### src/rtl/hazard_forward_unit_if.sv
// Bundle between the ID/EX pipeline and the hazard/forwarding unit.
// The pipeline side is master; the unit is slave.
interface hazard_forward_unit_if #(
  parameter int REG_AW  = 5,
  parameter int NUM_SRC = 2,
  parameter int PERF_W  = 32
);
  logic [NUM_SRC*REG_AW-1:0] ex_rs;
  logic [NUM_SRC-1:0]        ex_rs_used;
  logic [NUM_SRC*REG_AW-1:0] id_rs;
  logic [NUM_SRC-1:0]        id_rs_used;
  logic                      id_valid;
  logic [REG_AW-1:0]         ex_rd;
  logic                      ex_memread;
  logic [REG_AW-1:0]         mem_rd;
  logic                      mem_regwrite;
  logic [REG_AW-1:0]         wb_rd;
  logic                      wb_regwrite;
  logic                      flush;
  logic [2*NUM_SRC-1:0]      forward_sel;
  logic                      stall_if;
  logic                      stall_id;
  logic                      bubble_ex;
  logic [PERF_W-1:0]         stall_cnt;

  modport master (
    output ex_rs, ex_rs_used, id_rs, id_rs_used,
    output id_valid, ex_rd, ex_memread,
    output mem_rd, mem_regwrite, wb_rd, wb_regwrite,
    output flush,
    input  forward_sel, stall_if, stall_id,
    input  bubble_ex, stall_cnt
  );

  modport slave (
    input  ex_rs, ex_rs_used, id_rs, id_rs_used,
    input  id_valid, ex_rd, ex_memread,
    input  mem_rd, mem_regwrite, wb_rd, wb_regwrite,
    input  flush,
    output forward_sel, stall_if, stall_id,
    output bubble_ex, stall_cnt
  );
endinterface

### src/rtl/hazard_forward_unit.sv
// EX operand bypass selects plus a load-use stall FSM.
// Flush beats any stall; the stall-cycle counter saturates.
module hazard_forward_unit #(
  parameter int REG_AW   = 5,
  parameter int NUM_SRC  = 2,
  parameter int LOAD_LAT = 1,
  parameter int PERF_W   = 32
) (
  input  logic                clk,
  input  logic                rst,
  hazard_forward_unit_if.slave hfu
);
  localparam int CW = $clog2(LOAD_LAT + 1);
  localparam logic [CW-1:0] CNT_ONE = CW'(1);
  localparam logic [CW-1:0] CNT_INIT = CW'(LOAD_LAT - 1);
  localparam logic [PERF_W-1:0] PERF_ONE = PERF_W'(1);

  typedef enum logic {IDLE, STALL} state_e;

  state_e            state_q;
  logic [CW-1:0]     cnt_q;
  logic [PERF_W-1:0] stall_cnt_q;
  logic [PERF_W-1:0] stall_cnt_d;

  logic [NUM_SRC-1:0]   mem_hit;
  logic [NUM_SRC-1:0]   wb_hit;
  logic [NUM_SRC-1:0]   id_hit;
  logic [2*NUM_SRC-1:0] fwd;
  logic                 hz;
  logic                 stall;

  // wb_hit is masked by mem_hit so the newer MEM result always wins
  always_comb begin
    mem_hit = '0;
    wb_hit  = '0;
    id_hit  = '0;
    for (int i = 0; i < NUM_SRC; i++) begin
      mem_hit[i] = hfu.ex_rs_used[i] && hfu.mem_regwrite &&
                   (hfu.mem_rd != '0) &&
                   (hfu.ex_rs[i*REG_AW +: REG_AW] == hfu.mem_rd);
      wb_hit[i]  = hfu.ex_rs_used[i] && hfu.wb_regwrite &&
                   (hfu.wb_rd != '0) &&
                   (hfu.ex_rs[i*REG_AW +: REG_AW] == hfu.wb_rd) &&
                   !mem_hit[i];
      id_hit[i]  = hfu.id_rs_used[i] &&
                   (hfu.id_rs[i*REG_AW +: REG_AW] == hfu.ex_rd);
    end
  end

  always_comb begin
    fwd = '0;
    for (int i = 0; i < NUM_SRC; i++) begin
      fwd[2*i +: 2] = {wb_hit[i], mem_hit[i]};
    end
  end

  assign hz = hfu.id_valid && hfu.ex_memread &&
              (hfu.ex_rd != '0) && (|id_hit);

  always_comb begin
    stall = 1'b0;
    if (!rst && !hfu.flush) begin
      unique case (state_q)
        IDLE:    stall = hz;
        STALL:   stall = 1'b1;
        default: stall = 1'b0;
      endcase
    end
  end

  always_comb begin
    stall_cnt_d = stall_cnt_q;
    if (stall && (stall_cnt_q != '1)) begin
      stall_cnt_d = stall_cnt_q + PERF_ONE;
    end
  end

  always_ff @(posedge clk or posedge rst) begin
    if (rst) begin
      state_q     <= IDLE;
      cnt_q       <= '0;
      stall_cnt_q <= '0;
    end else begin
      stall_cnt_q <= stall_cnt_d;
      if (hfu.flush) begin
        state_q <= IDLE;
        cnt_q   <= '0;
      end else begin
        unique case (state_q)
          IDLE: begin
            // single-cycle latency needs no extra state
            if (hz && (LOAD_LAT > 1)) begin
              state_q <= STALL;
              cnt_q   <= CNT_INIT;
            end
          end
          STALL: begin
            cnt_q <= cnt_q - CNT_ONE;
            if (cnt_q == CNT_ONE) begin
              state_q <= IDLE;
            end
          end
          default: begin
            state_q <= IDLE;
            cnt_q   <= '0;
          end
        endcase
      end
    end
  end

  assign hfu.forward_sel = rst ? '0 : fwd;
  assign hfu.stall_if    = stall;
  assign hfu.stall_id    = stall;
  assign hfu.bubble_ex   = stall;
  assign hfu.stall_cnt   = stall_cnt_q;
endmodule

### src/flat_wrapper.sv
// flat-port wrapper written by rule: the top's interface ports become plain ports
module hazard_forward_unit_flat 
#(
  parameter int REG_AW   = 5,
  parameter int NUM_SRC  = 2,
  parameter int LOAD_LAT = 1,
  parameter int PERF_W   = 32
)
  (clk, rst, hfu_ex_rs, hfu_ex_rs_used, hfu_id_rs, hfu_id_rs_used, hfu_id_valid, hfu_ex_rd, hfu_ex_memread, hfu_mem_rd, hfu_mem_regwrite, hfu_wb_rd, hfu_wb_regwrite, hfu_flush, hfu_forward_sel, hfu_stall_if, hfu_stall_id, hfu_bubble_ex, hfu_stall_cnt);
  hazard_forward_unit_if #(.REG_AW(REG_AW), .NUM_SRC(NUM_SRC), .PERF_W(PERF_W)) hfu_i ();
  input  logic clk;
  input  logic rst;
  input wire logic [$bits(hfu_i.ex_rs)-1:0] hfu_ex_rs;
  input wire logic [$bits(hfu_i.ex_rs_used)-1:0] hfu_ex_rs_used;
  input wire logic [$bits(hfu_i.id_rs)-1:0] hfu_id_rs;
  input wire logic [$bits(hfu_i.id_rs_used)-1:0] hfu_id_rs_used;
  input wire logic [$bits(hfu_i.id_valid)-1:0] hfu_id_valid;
  input wire logic [$bits(hfu_i.ex_rd)-1:0] hfu_ex_rd;
  input wire logic [$bits(hfu_i.ex_memread)-1:0] hfu_ex_memread;
  input wire logic [$bits(hfu_i.mem_rd)-1:0] hfu_mem_rd;
  input wire logic [$bits(hfu_i.mem_regwrite)-1:0] hfu_mem_regwrite;
  input wire logic [$bits(hfu_i.wb_rd)-1:0] hfu_wb_rd;
  input wire logic [$bits(hfu_i.wb_regwrite)-1:0] hfu_wb_regwrite;
  input wire logic [$bits(hfu_i.flush)-1:0] hfu_flush;
  output wire logic [$bits(hfu_i.forward_sel)-1:0] hfu_forward_sel;
  output wire logic [$bits(hfu_i.stall_if)-1:0] hfu_stall_if;
  output wire logic [$bits(hfu_i.stall_id)-1:0] hfu_stall_id;
  output wire logic [$bits(hfu_i.bubble_ex)-1:0] hfu_bubble_ex;
  output wire logic [$bits(hfu_i.stall_cnt)-1:0] hfu_stall_cnt;
  assign hfu_i.ex_rs = hfu_ex_rs;
  assign hfu_i.ex_rs_used = hfu_ex_rs_used;
  assign hfu_i.id_rs = hfu_id_rs;
  assign hfu_i.id_rs_used = hfu_id_rs_used;
  assign hfu_i.id_valid = hfu_id_valid;
  assign hfu_i.ex_rd = hfu_ex_rd;
  assign hfu_i.ex_memread = hfu_ex_memread;
  assign hfu_i.mem_rd = hfu_mem_rd;
  assign hfu_i.mem_regwrite = hfu_mem_regwrite;
  assign hfu_i.wb_rd = hfu_wb_rd;
  assign hfu_i.wb_regwrite = hfu_wb_regwrite;
  assign hfu_i.flush = hfu_flush;
  assign hfu_forward_sel = hfu_i.forward_sel;
  assign hfu_stall_if = hfu_i.stall_if;
  assign hfu_stall_id = hfu_i.stall_id;
  assign hfu_bubble_ex = hfu_i.bubble_ex;
  assign hfu_stall_cnt = hfu_i.stall_cnt;
  hazard_forward_unit #(.REG_AW(REG_AW), .NUM_SRC(NUM_SRC), .LOAD_LAT(LOAD_LAT), .PERF_W(PERF_W)) u_core (.clk(clk), .rst(rst), .hfu(hfu_i));
endmodule
### config.mk
export PLATFORM = ihp-sg13g2
export DESIGN_NAME = hazard_forward_unit_flat
export DESIGN_NICKNAME = d
export VERILOG_FILES = /design/src/rtl/hazard_forward_unit_if.sv /design/src/rtl/hazard_forward_unit.sv /design/src/flat_wrapper.sv
export SDC_FILE = /design/constraint.sdc
export NUM_CORES = 1
export LEC_CHECK = 0
export ABC_AREA = 1
export BUFFER_PORTS_ARGS = -buffer_cell sg13g2_buf_2
export CAP_MARGIN = 15
export CORE_ASPECT_RATIO = 0.5
export CORE_MARGIN = 20
export CORE_UTILIZATION = 37
export DETAILED_ROUTE_END_ITERATION = 16
export HOLD_SLACK_MARGIN = 0.08
export PLACE_DENSITY = 0.71
export SLEW_MARGIN = 15
export SYNTH_ARGS = -nofsm -noshare
export SYNTH_HDL_FRONTEND = slang
export SYNTH_SLANG_ARGS = --single-unit
### constraint.sdc
create_clock -name clk -period 4.35 [get_ports clk]
set_input_delay 0 -clock clk [delete_from_list [all_inputs] [get_ports clk]]
set_output_delay 0 -clock clk [all_outputs]
set_load 0.01 [all_outputs]
Word-level counts from Yosys, hierarchy flattened
Index checks and enable logic that the tools add are counted.
W data, S select, Z words.
{ "classes": {"n_addsub": 2, "eq_ne": 7, "mux": 8, "bitwise": 1, "reduce_logical": 30} }
{ "ops": {"columns": ["op", "count"], "rows": [
  ["$add A32 B1 Y32 const B", 1],
  ["$ne A32 B32 Y1 const B", 1],
  ["$eq A5 B5 Y1", 6],
  ["$logic_and A1 B1 Y1", 21],
  ["$reduce_bool A5 Y1", 3],
  ["$mux W1", 6],
  ["$logic_not A1 Y1", 4],
  ["$mux W4", 1],
  ["$pmux W1 S2", 1],
  ["$reduce_bool A2 Y1", 1],
  ["$reduce_or A2 Y1", 1],
  ["$not A1 Y1", 1],
  ["$sub A1 B1 Y1 const B", 1]
]} }
{ "word_totals": {"register_bits": 34, "input_bits": 46, "wordCells": 51} }

Longest topological paths before layout
Gate-level depths: netlist (run 1).
{ "depth": {"word_depth": 7, "ltp_mapped": 15, "ltp_nobuf": 15} }

Least setup slack after synthesis (run 1)
No wires, ideal clock.
{ "synth_timing": {"path_kind": "register -> register", "startpoint": "register u_core.stall_cnt_q[0], in the netlist u_core.hfu.stall_cnt[0]", "endpoint": "register u_core.stall_cnt_q[1], in the netlist u_core.hfu.stall_cnt[1]", "setup_time_ns": 0.125, "arrival_ns": 1.849, "required_time_ns": 4.225, "slack_ns": 2.376, "stages_incl_launch_ff": 16, "path_buffers": 2, "period_less_slack_ns": 1.974, "cell_sequence": "dfrbpq_1 > nand2_2 > nor3_2 > nand4_1 > nor4_1 > nand3_1 > nor3_1 > nand4_1 > nor2_1 > nand4_1 > nor3_1 > nor2b_1 > buf_4 > buf_8 > nand2_1 > xnor2_1"} }
{ "synth_between": {"elab_chain_cells": 2} }
{ "synth_lines": {"columns": ["item", "line_no", "rtl"], "rows": [
  ["from (decl)", "hazard_forward_unit.sv:22", "logic [PERF_W-1:0] stall_cnt_q;"],
  ["from (signal assigned)", "hazard_forward_unit.sv:84", "stall_cnt_q <= stall_cnt_d;"],
  ["branches (longest 2 deep; another with $add A32 B1 Y32)", null, null]
]} }
Parallel ways; which one is timed is not known.
A chain may end at the register's enable or synchronous reset.

Worst setup path in the final report (run 1)
{ "layout_timing": {"startpoint": "register u_core.stall_cnt_q[0], in the netlist u_core.hfu.stall_cnt[0]", "endpoint": "register u_core.stall_cnt_q[25], in the netlist u_core.hfu.stall_cnt[25]"} }
Same word-level chain as after synthesis.

==> out/metrics.cfg, run 1 <==
[floorplanning]
die_x_um=185
die_h_um=112
n_tap_cell=0
coreArea_um2=9830
rows=18
num_io_pins=85
initial_core_util_pct=39.4
dieArea_um2=20800

[clocking]
cts_tree=built
clkTransAtPathRegs_ns=0.03
cts_htree_levels=3
clkSinkCount=34
numCtsBuffers=9
root_buffer=buf_8
post_cts_resize_count=0
insertion_delay_ns=0.17
cts_buffer_depth=2

[synth]
synth_nets=314
netlist_instances=268
synthMuxAreaShare_pct=0
synth_compound_area_share_pct=8.10
synth_area_um2=3870
synth_cell_types=25
yosysSeqAreaShare_pct=43.0
avgSynthCellArea_um2=14.5
synthFlopType=dfrbpq_1
synthXorXnorAreaFrac_pct=13.5
synthSimpleGateAreaFrac_pct=27.4
yosysWarnings=1
yosys_register_bits=34
synth_comb_area_leader=simple AND/OR/NAND/NOR gates

[placement]
port_buffers=84
post_dp_cell_area_um2=4620
dp.cells=356
dp_hpwl_um=7170
gp_congestion=0.608

[run]
drv_cap=0

[sta]
grt_setup_unrepaired=no
slew_headroom_pct=84.2
fin_setup_tns_ns=0
max_clock_freq_ghz=0.405
hold_violations=0
drv_fanout=0
tightest_slew_ns=0.395
period_needed_ns=2.47
setup_viol=0
finalMaxSlewViolations=0
skew_ns=0.00225
min_period_over_period_pct=56.7

[cells_and_area]
area_growth_pct=25.9
final_cell_mix=84 x buf_2, 46 x inv_1, 34 x dfrbpq_1
drive_gt1_share_pct=26.9
final_area_um2=4880
antenna_cells=0
instances_no_fill=372
fillerInstances=574
final_common_cell=buf_2
nets=414

[global_routing]
grt_usage_pct=5.74
grt_first_pass_wirelength_um=13500
antenna_found_initial=0
grt_pass1_vias=2132
grt_max_degree=9
grt-ovfl-total=0

[route]
wire_per_inst_um=22.8
first_iter_violations=59
drtAntennaViolNets=0
vias=1975
wl_um=8500
via_per_inst=5.31
drcViolationCount=0
dr.pass1.iters=4

[run_status]
status=completed

[worst_setup_path]
critPathMaxFanout=8
crit_cells=16
crit_family=simple AND/OR/NAND/NOR gates
worstSetupPathType=flop to flop
r2r_setup_slack_ns=1.88
worstPathRequired_ns=4.39
crit_chain=nand2_2, nor3_2, nand4_1, nor4_1, nand3_1, nor3_1, nand4_1, nor2_1, nand4_1, nor3_1, nor2b_1, buf_1, buf_1, nand2_1, inv_1, a21oi_1
critPathCaptureType=flop
max_stage_delay_ns=0.37
worstPathArrival_ns=2.51
r2r_cells=16
crit_path_top_delay_cell=nor4_1
path_common_cell=nand4_1
critical_path_buf_inv_count=3
cp-start-kind=flop

[power_and_ir_drop]
powerDensity_nw_per_um2=156
p_leak_nw=336
ir_worst_vdd_mv=1.95

[worst_hold_path]
hp-class=input port to output port
hold_depth=3

## final cells by class
class	count	area [µm²]	share of cell area, %
Inverter	40	218	4.46
Clock inverter	6	32.7	0.669
Timing Repair Buffer	95	851	17.4
Clock buffer	9	212	4.35
Sequential cell	34	1670	34.1
Multi-Input combinational cell	188	1900	38.9
## through the flow
stage | power, mW | utilization (%) | worst slack [ns] | hold WS [ns]
floorplan | 0.478 | - | 2.38 | 0.0376
global placement | 0.515 | 47.0 | 2.05 | 0.183
detailed placement | 0.518 | 47.0 | 1.91 | 0.191
CTS | 0.764 | 49.6 | 1.89 | 0.191
global route | 0.783 | 49.6 | 1.61 | 0.202
finish | 0.759 | 49.6 | 1.88 | 0.186
## Yosys cell counts, types with 2 or more instances
master	instances	area share (%)
xnor2_1	28	10
nand4_1	11	3.1
nand2_1	31	5.8
nor2b_1	6	1.4
buf_1	2	0.37
a22oi_1	5	1.4
nor2_1	21	3.9
inv_1	40	5.6
and2_1	5	1.2
nand3_1	11	2.6
o21ai_1	15	3.5
nor3_1	7	1.6
nor4_1	6	1.7
nor3_2	5	2.1
buf_8	2	1.2
a21oi_1	12	2.8
dfrbpq_1	34	43
nand2b_1	12	2.8
buf_4	2	0.75
xor2_1	8	3.0
## per-layer routing
| layer | vias up | GRT usage (%) | wire length, µm |
|---|---|---|---|
| Metal5 | - | 0 | 0 |
| Metal4 | 0 | 0.0447 | 86 |
| Metal3 | 18 | 8.66 | 3450 |
| Metal2 | 858 | 15.1 | 4960 |
| Metal1 | 1099 | - | - |
## state kept, by name, summed over array words and instances, names as in the netlist
name                  cells
u_core.state_q            1
u_core.hfu.stall_cnt     32
u_core.cnt_q              1
## path summary, 6_finish.rpt
kind	from	endpoint
hold / removal	rst	hfu_forward_sel[0]
setup / recovery	u_core.hfu.stall_cnt[0]	u_core.hfu.stall_cnt[25]
setup reg to reg	u_core.hfu.stall_cnt[0]	u_core.hfu.stall_cnt[25]
min in group asynchronous	rst	u_core.hfu.stall_cnt[26]
max in group asynchronous	rst	u_core.hfu.stall_cnt[13]
hold reg to reg	u_core.hfu.stall_cnt[14]	u_core.hfu.stall_cnt[14]
## repair_timing
action / 4_1_cts / 5_1_grt
setup buffers: 0 / 0
hold buffers: 1 / 0
endpoints found under the hold margin: 2 / 0
## where the power goes
part           internal [mW]  switching [mW]
Combinational         0.0353          0.0370
Sequential             0.433         0.00914
Clock                  0.156          0.0890
## cells by family (layout without fill, tap and decap cells)
group | Yosys count | after routing
flops | 34 | 34
compound gates | 33 | 33
buf+inv | 46 | 150
xor+xnor | 36 | 36
simple gates | 119 | 119
## worst register-to-register path: stages, from the launching register on
cell and delay [ns]:
dfrbpq_1 0.23, nand2_2 0.08, nor3_2 0.11, nand4_1 0.23
nor4_1 0.37, nand3_1 0.15, nor3_1 0.12, nand4_1 0.15
nor2_1 0.09, nand4_1 0.14, nor3_1 0.11, nor2b_1 0.11
buf_1 0.13, buf_1 0.15, nand2_1 0.08, inv_1 0.04
a21oi_1 0.06
No activity file was read; power rests on OpenSTA's default activity.
==> run 2, diff against run 1 <==
Settings changed: ABC_AREA 1 to 0, PLACE_DENSITY 0.71 to 0.73.
Clock period 4.35 ns to 2.1 ns, I/O delays scaled along.
==> out/metrics.cfg, run 2 <==
[worst_setup_path]
crit_cells=8  ; -8
crit_path_top_delay_cell=a221oi_1
crit_chain=nand4_1, or4_1, nor3_2, a221oi_1, buf_8, buf_8, nand4_1, xnor2_1
worstPathArrival_ns=1.72  ; -0.79 ns
cp-start-kind=flop
crit_family=compound AO/OA/AOI/OAI gates
max_stage_delay_ns=0.48  ; +0.11 ns
worstSetupPathType=flop to flop
critPathMaxFanout=8  ; unchanged
worstPathRequired_ns=2.15  ; -2.24 ns
r2r_cells=8  ; -8
critical_path_buf_inv_count=2  ; -1
critPathCaptureType=flop

[route]
dr.pass1.iters=4  ; unchanged
first_iter_violations=111  ; +88%
drtAntennaViolNets=0  ; unchanged
drcViolationCount=0  ; unchanged
via_per_inst=5.69  ; +7.2%
vias=1770  ; -10%
wl_um=8380  ; -1.4%
wire_per_inst_um=26.9  ; +18%

[clocking]
clkSinkCount=34  ; unchanged
cts_htree_levels=3  ; unchanged
numCtsBuffers=9  ; unchanged
post_cts_resize_count=0  ; unchanged
cts_tree=built
post-cts-setup-buffer-count=0  ; unchanged
clkTransAtPathRegs_ns=0.03  ; about the same
cts_buffer_depth=2  ; unchanged
root_buffer=buf_8
insertion_delay_ns=0.17  ; about the same
hold_buffers=1  ; unchanged

[power_and_ir_drop]
ir_worst_vdd_mv=2.73  ; +40%
total_power_mw=1.49  ; +96%
p_leak_nw=337  ; +0.24%
powerDensity_nw_per_um2=312  ; +100%

[synth]
synth_nets=255  ; -19%
synthFlopType=dfrbpq_1
synthTopCellsByArea=dfrbpq_1 44%, xnor2_1 13%, xor2_1 10%, nand3_1 5.1%, nand4_1 4.3%
synth_area_um2=3760  ; -2.8%
avgSynthCellArea_um2=18.0  ; +25%
yosysWarnings=1  ; unchanged
synth_area_leader_cell=dfrbpq_1
synth_top_area_share_pct=44.2  ; +1.2 points
yosys-top-cells-count=34 x dfrbpq_1, 34 x xnor2_1, 26 x xor2_1
yosysSeqAreaShare_pct=44.2  ; +1.2 points
netlist_instances=209  ; -22%
yosys_register_bits=34  ; unchanged
synth_cell_types=29  ; +16%

[sta]
grt_setup_unrepaired=no
finalMaxSlewViolations=0  ; unchanged
max_clock_freq_ghz=0.596  ; +47%
fin_setup_tns_ns=0  ; unchanged
min_period_over_period_pct=79.8  ; +23 points
setup_viol=0  ; unchanged
hold_violations=0  ; unchanged
skew_ns=0.00433  ; +0.00208 ns
tightest_slew_ns=0.571  ; +0.175 ns
drv_fanout=0  ; unchanged
layout_setup_ws_ns=0.423  ; -1.46 ns
period_needed_ns=1.68  ; -0.791 ns
slew_headroom_pct=77.2  ; -7.0 points

[floorplanning]
rows=18  ; unchanged
coreArea_um2=9670  ; -1.7%
die_x_um=183  ; -1.1%
die_h_um=111  ; -0.91%
n_tap_cell=0  ; unchanged
num_io_pins=85  ; unchanged
dieArea_um2=20300  ; -2.0%
initial_core_util_pct=38.9  ; -0.46 points

[worst_hold_path]
hp-class=input port to output port
hold_depth=3  ; unchanged

[run_status]
status=completed

[cells_and_area]
multi_input_area_um2=1970  ; +3.4%
final_cell_mix=85 x buf_2, 34 x xnor2_1, 34 x dfrbpq_1
area_growth_pct=26.9
final_common_cell=buf_2
fillerInstances=549  ; -4.4%
drive_gt1_share_pct=33.4  ; +6.6 points
largest_reg_flops=32  ; unchanged
nets=353  ; -15%
regArea_um2=1670  ; unchanged
antenna_cells=0  ; unchanged

[placement]
dp_hpwl_um=6970  ; -2.8%
gp_congestion=0.606  ; -0.23%
port_buffers=84  ; unchanged
place_ws_ns=0.410  ; -1.50 ns

[global_routing]
antenna_found_initial=0  ; unchanged
grt_max_degree=9  ; unchanged
grt_pass1_vias=1974  ; -7.4%
grt_usage_pct=5.69  ; -0.046 points
grt-ovfl-total=0  ; unchanged
grt_first_pass_wirelength_um=13100  ; -2.9%

[run]
drv_cap=0  ; unchanged

run 2: cell count changes after synthesis, sizes merged, moves of 5 or more:
cell / delta
inv: -37
nand2: -22
xor2: +18
nor2: -17
o21ai: -13
a21oi: -12
nand3: +10
nand2b: -8
and2: +7
xnor2: +6
and3: +5
and4: +5
nor2b: -5
run 2: final timing paths:
kind | from | slack (ns) | to
max | u_core.hfu.stall_cnt[0] | 0.42 | u_core.hfu.stall_cnt[10]
min | rst | 0.21 | hfu_forward_sel[2]
max reg2reg | u_core.hfu.stall_cnt[0] | 0.42 | u_core.hfu.stall_cnt[10]
min reg2reg | u_core.cnt_q | 0.27 | u_core.state_q
max in group asynchronous | rst | 1.34 | u_core.hfu.stall_cnt[13]
min in group asynchronous | rst | 0.23 | u_core.cnt_q
run 2: cell families after synthesis:
logic type	after synthesis	share of synthesized area (%)
buffers and inverters	11	3.57
AOI/OAI and AO/OA	5	1.44
DFF	34	44.2
and+or+nand+nor	97	26.7
muxes	2	0.964
xor gates and xnor gates	60	23.1
run 2: layout make-up:
class	instances	area share, %
Inverter	3	0.342
Sequential cell	34	34.9
Clock inverter	6	0.684
Timing Repair Buffer	95	18.5
Clock buffer	9	4.44
Multi-Input combinational cell	164	41.1
run 2: routing by layer:
metal / wire length (µm) / global-route usage (%)
Metal2: 4840 / 15.4
Metal4: 154 / 0
Metal5: 0 / 0
Metal3: 3390 / 8.29
run 2: per-stage QoR:
stage          util [%]  cell area [µm²]  hold slack [ns]  cells
2_1_floorplan         -             3760           0.0393    209
3_3_place_gp       46.7             4520            0.132    295
3_5_place_dp       46.7             4520            0.135    295
4_1_cts            49.4             4780            0.210    311
5_1_grt            49.4             4780            0.229    311
6_report           49.4             4780            0.207    311
run 2: where the power goes:
| group | internal (mW) | total [mW] | switching [mW] |
|---|---|---|---|
| combinational | 0.0508 | 0.0972 | 0.0464 |
| clock | 0.323 | 0.510 | 0.187 |
| sequential | 0.879 | 0.883 | 0.00374 |
run 2: worst min-delay path, cell delays in order:
cell and delay, ns:
buf_2 0.08, nor3_1 0.05, buf_2 0.08
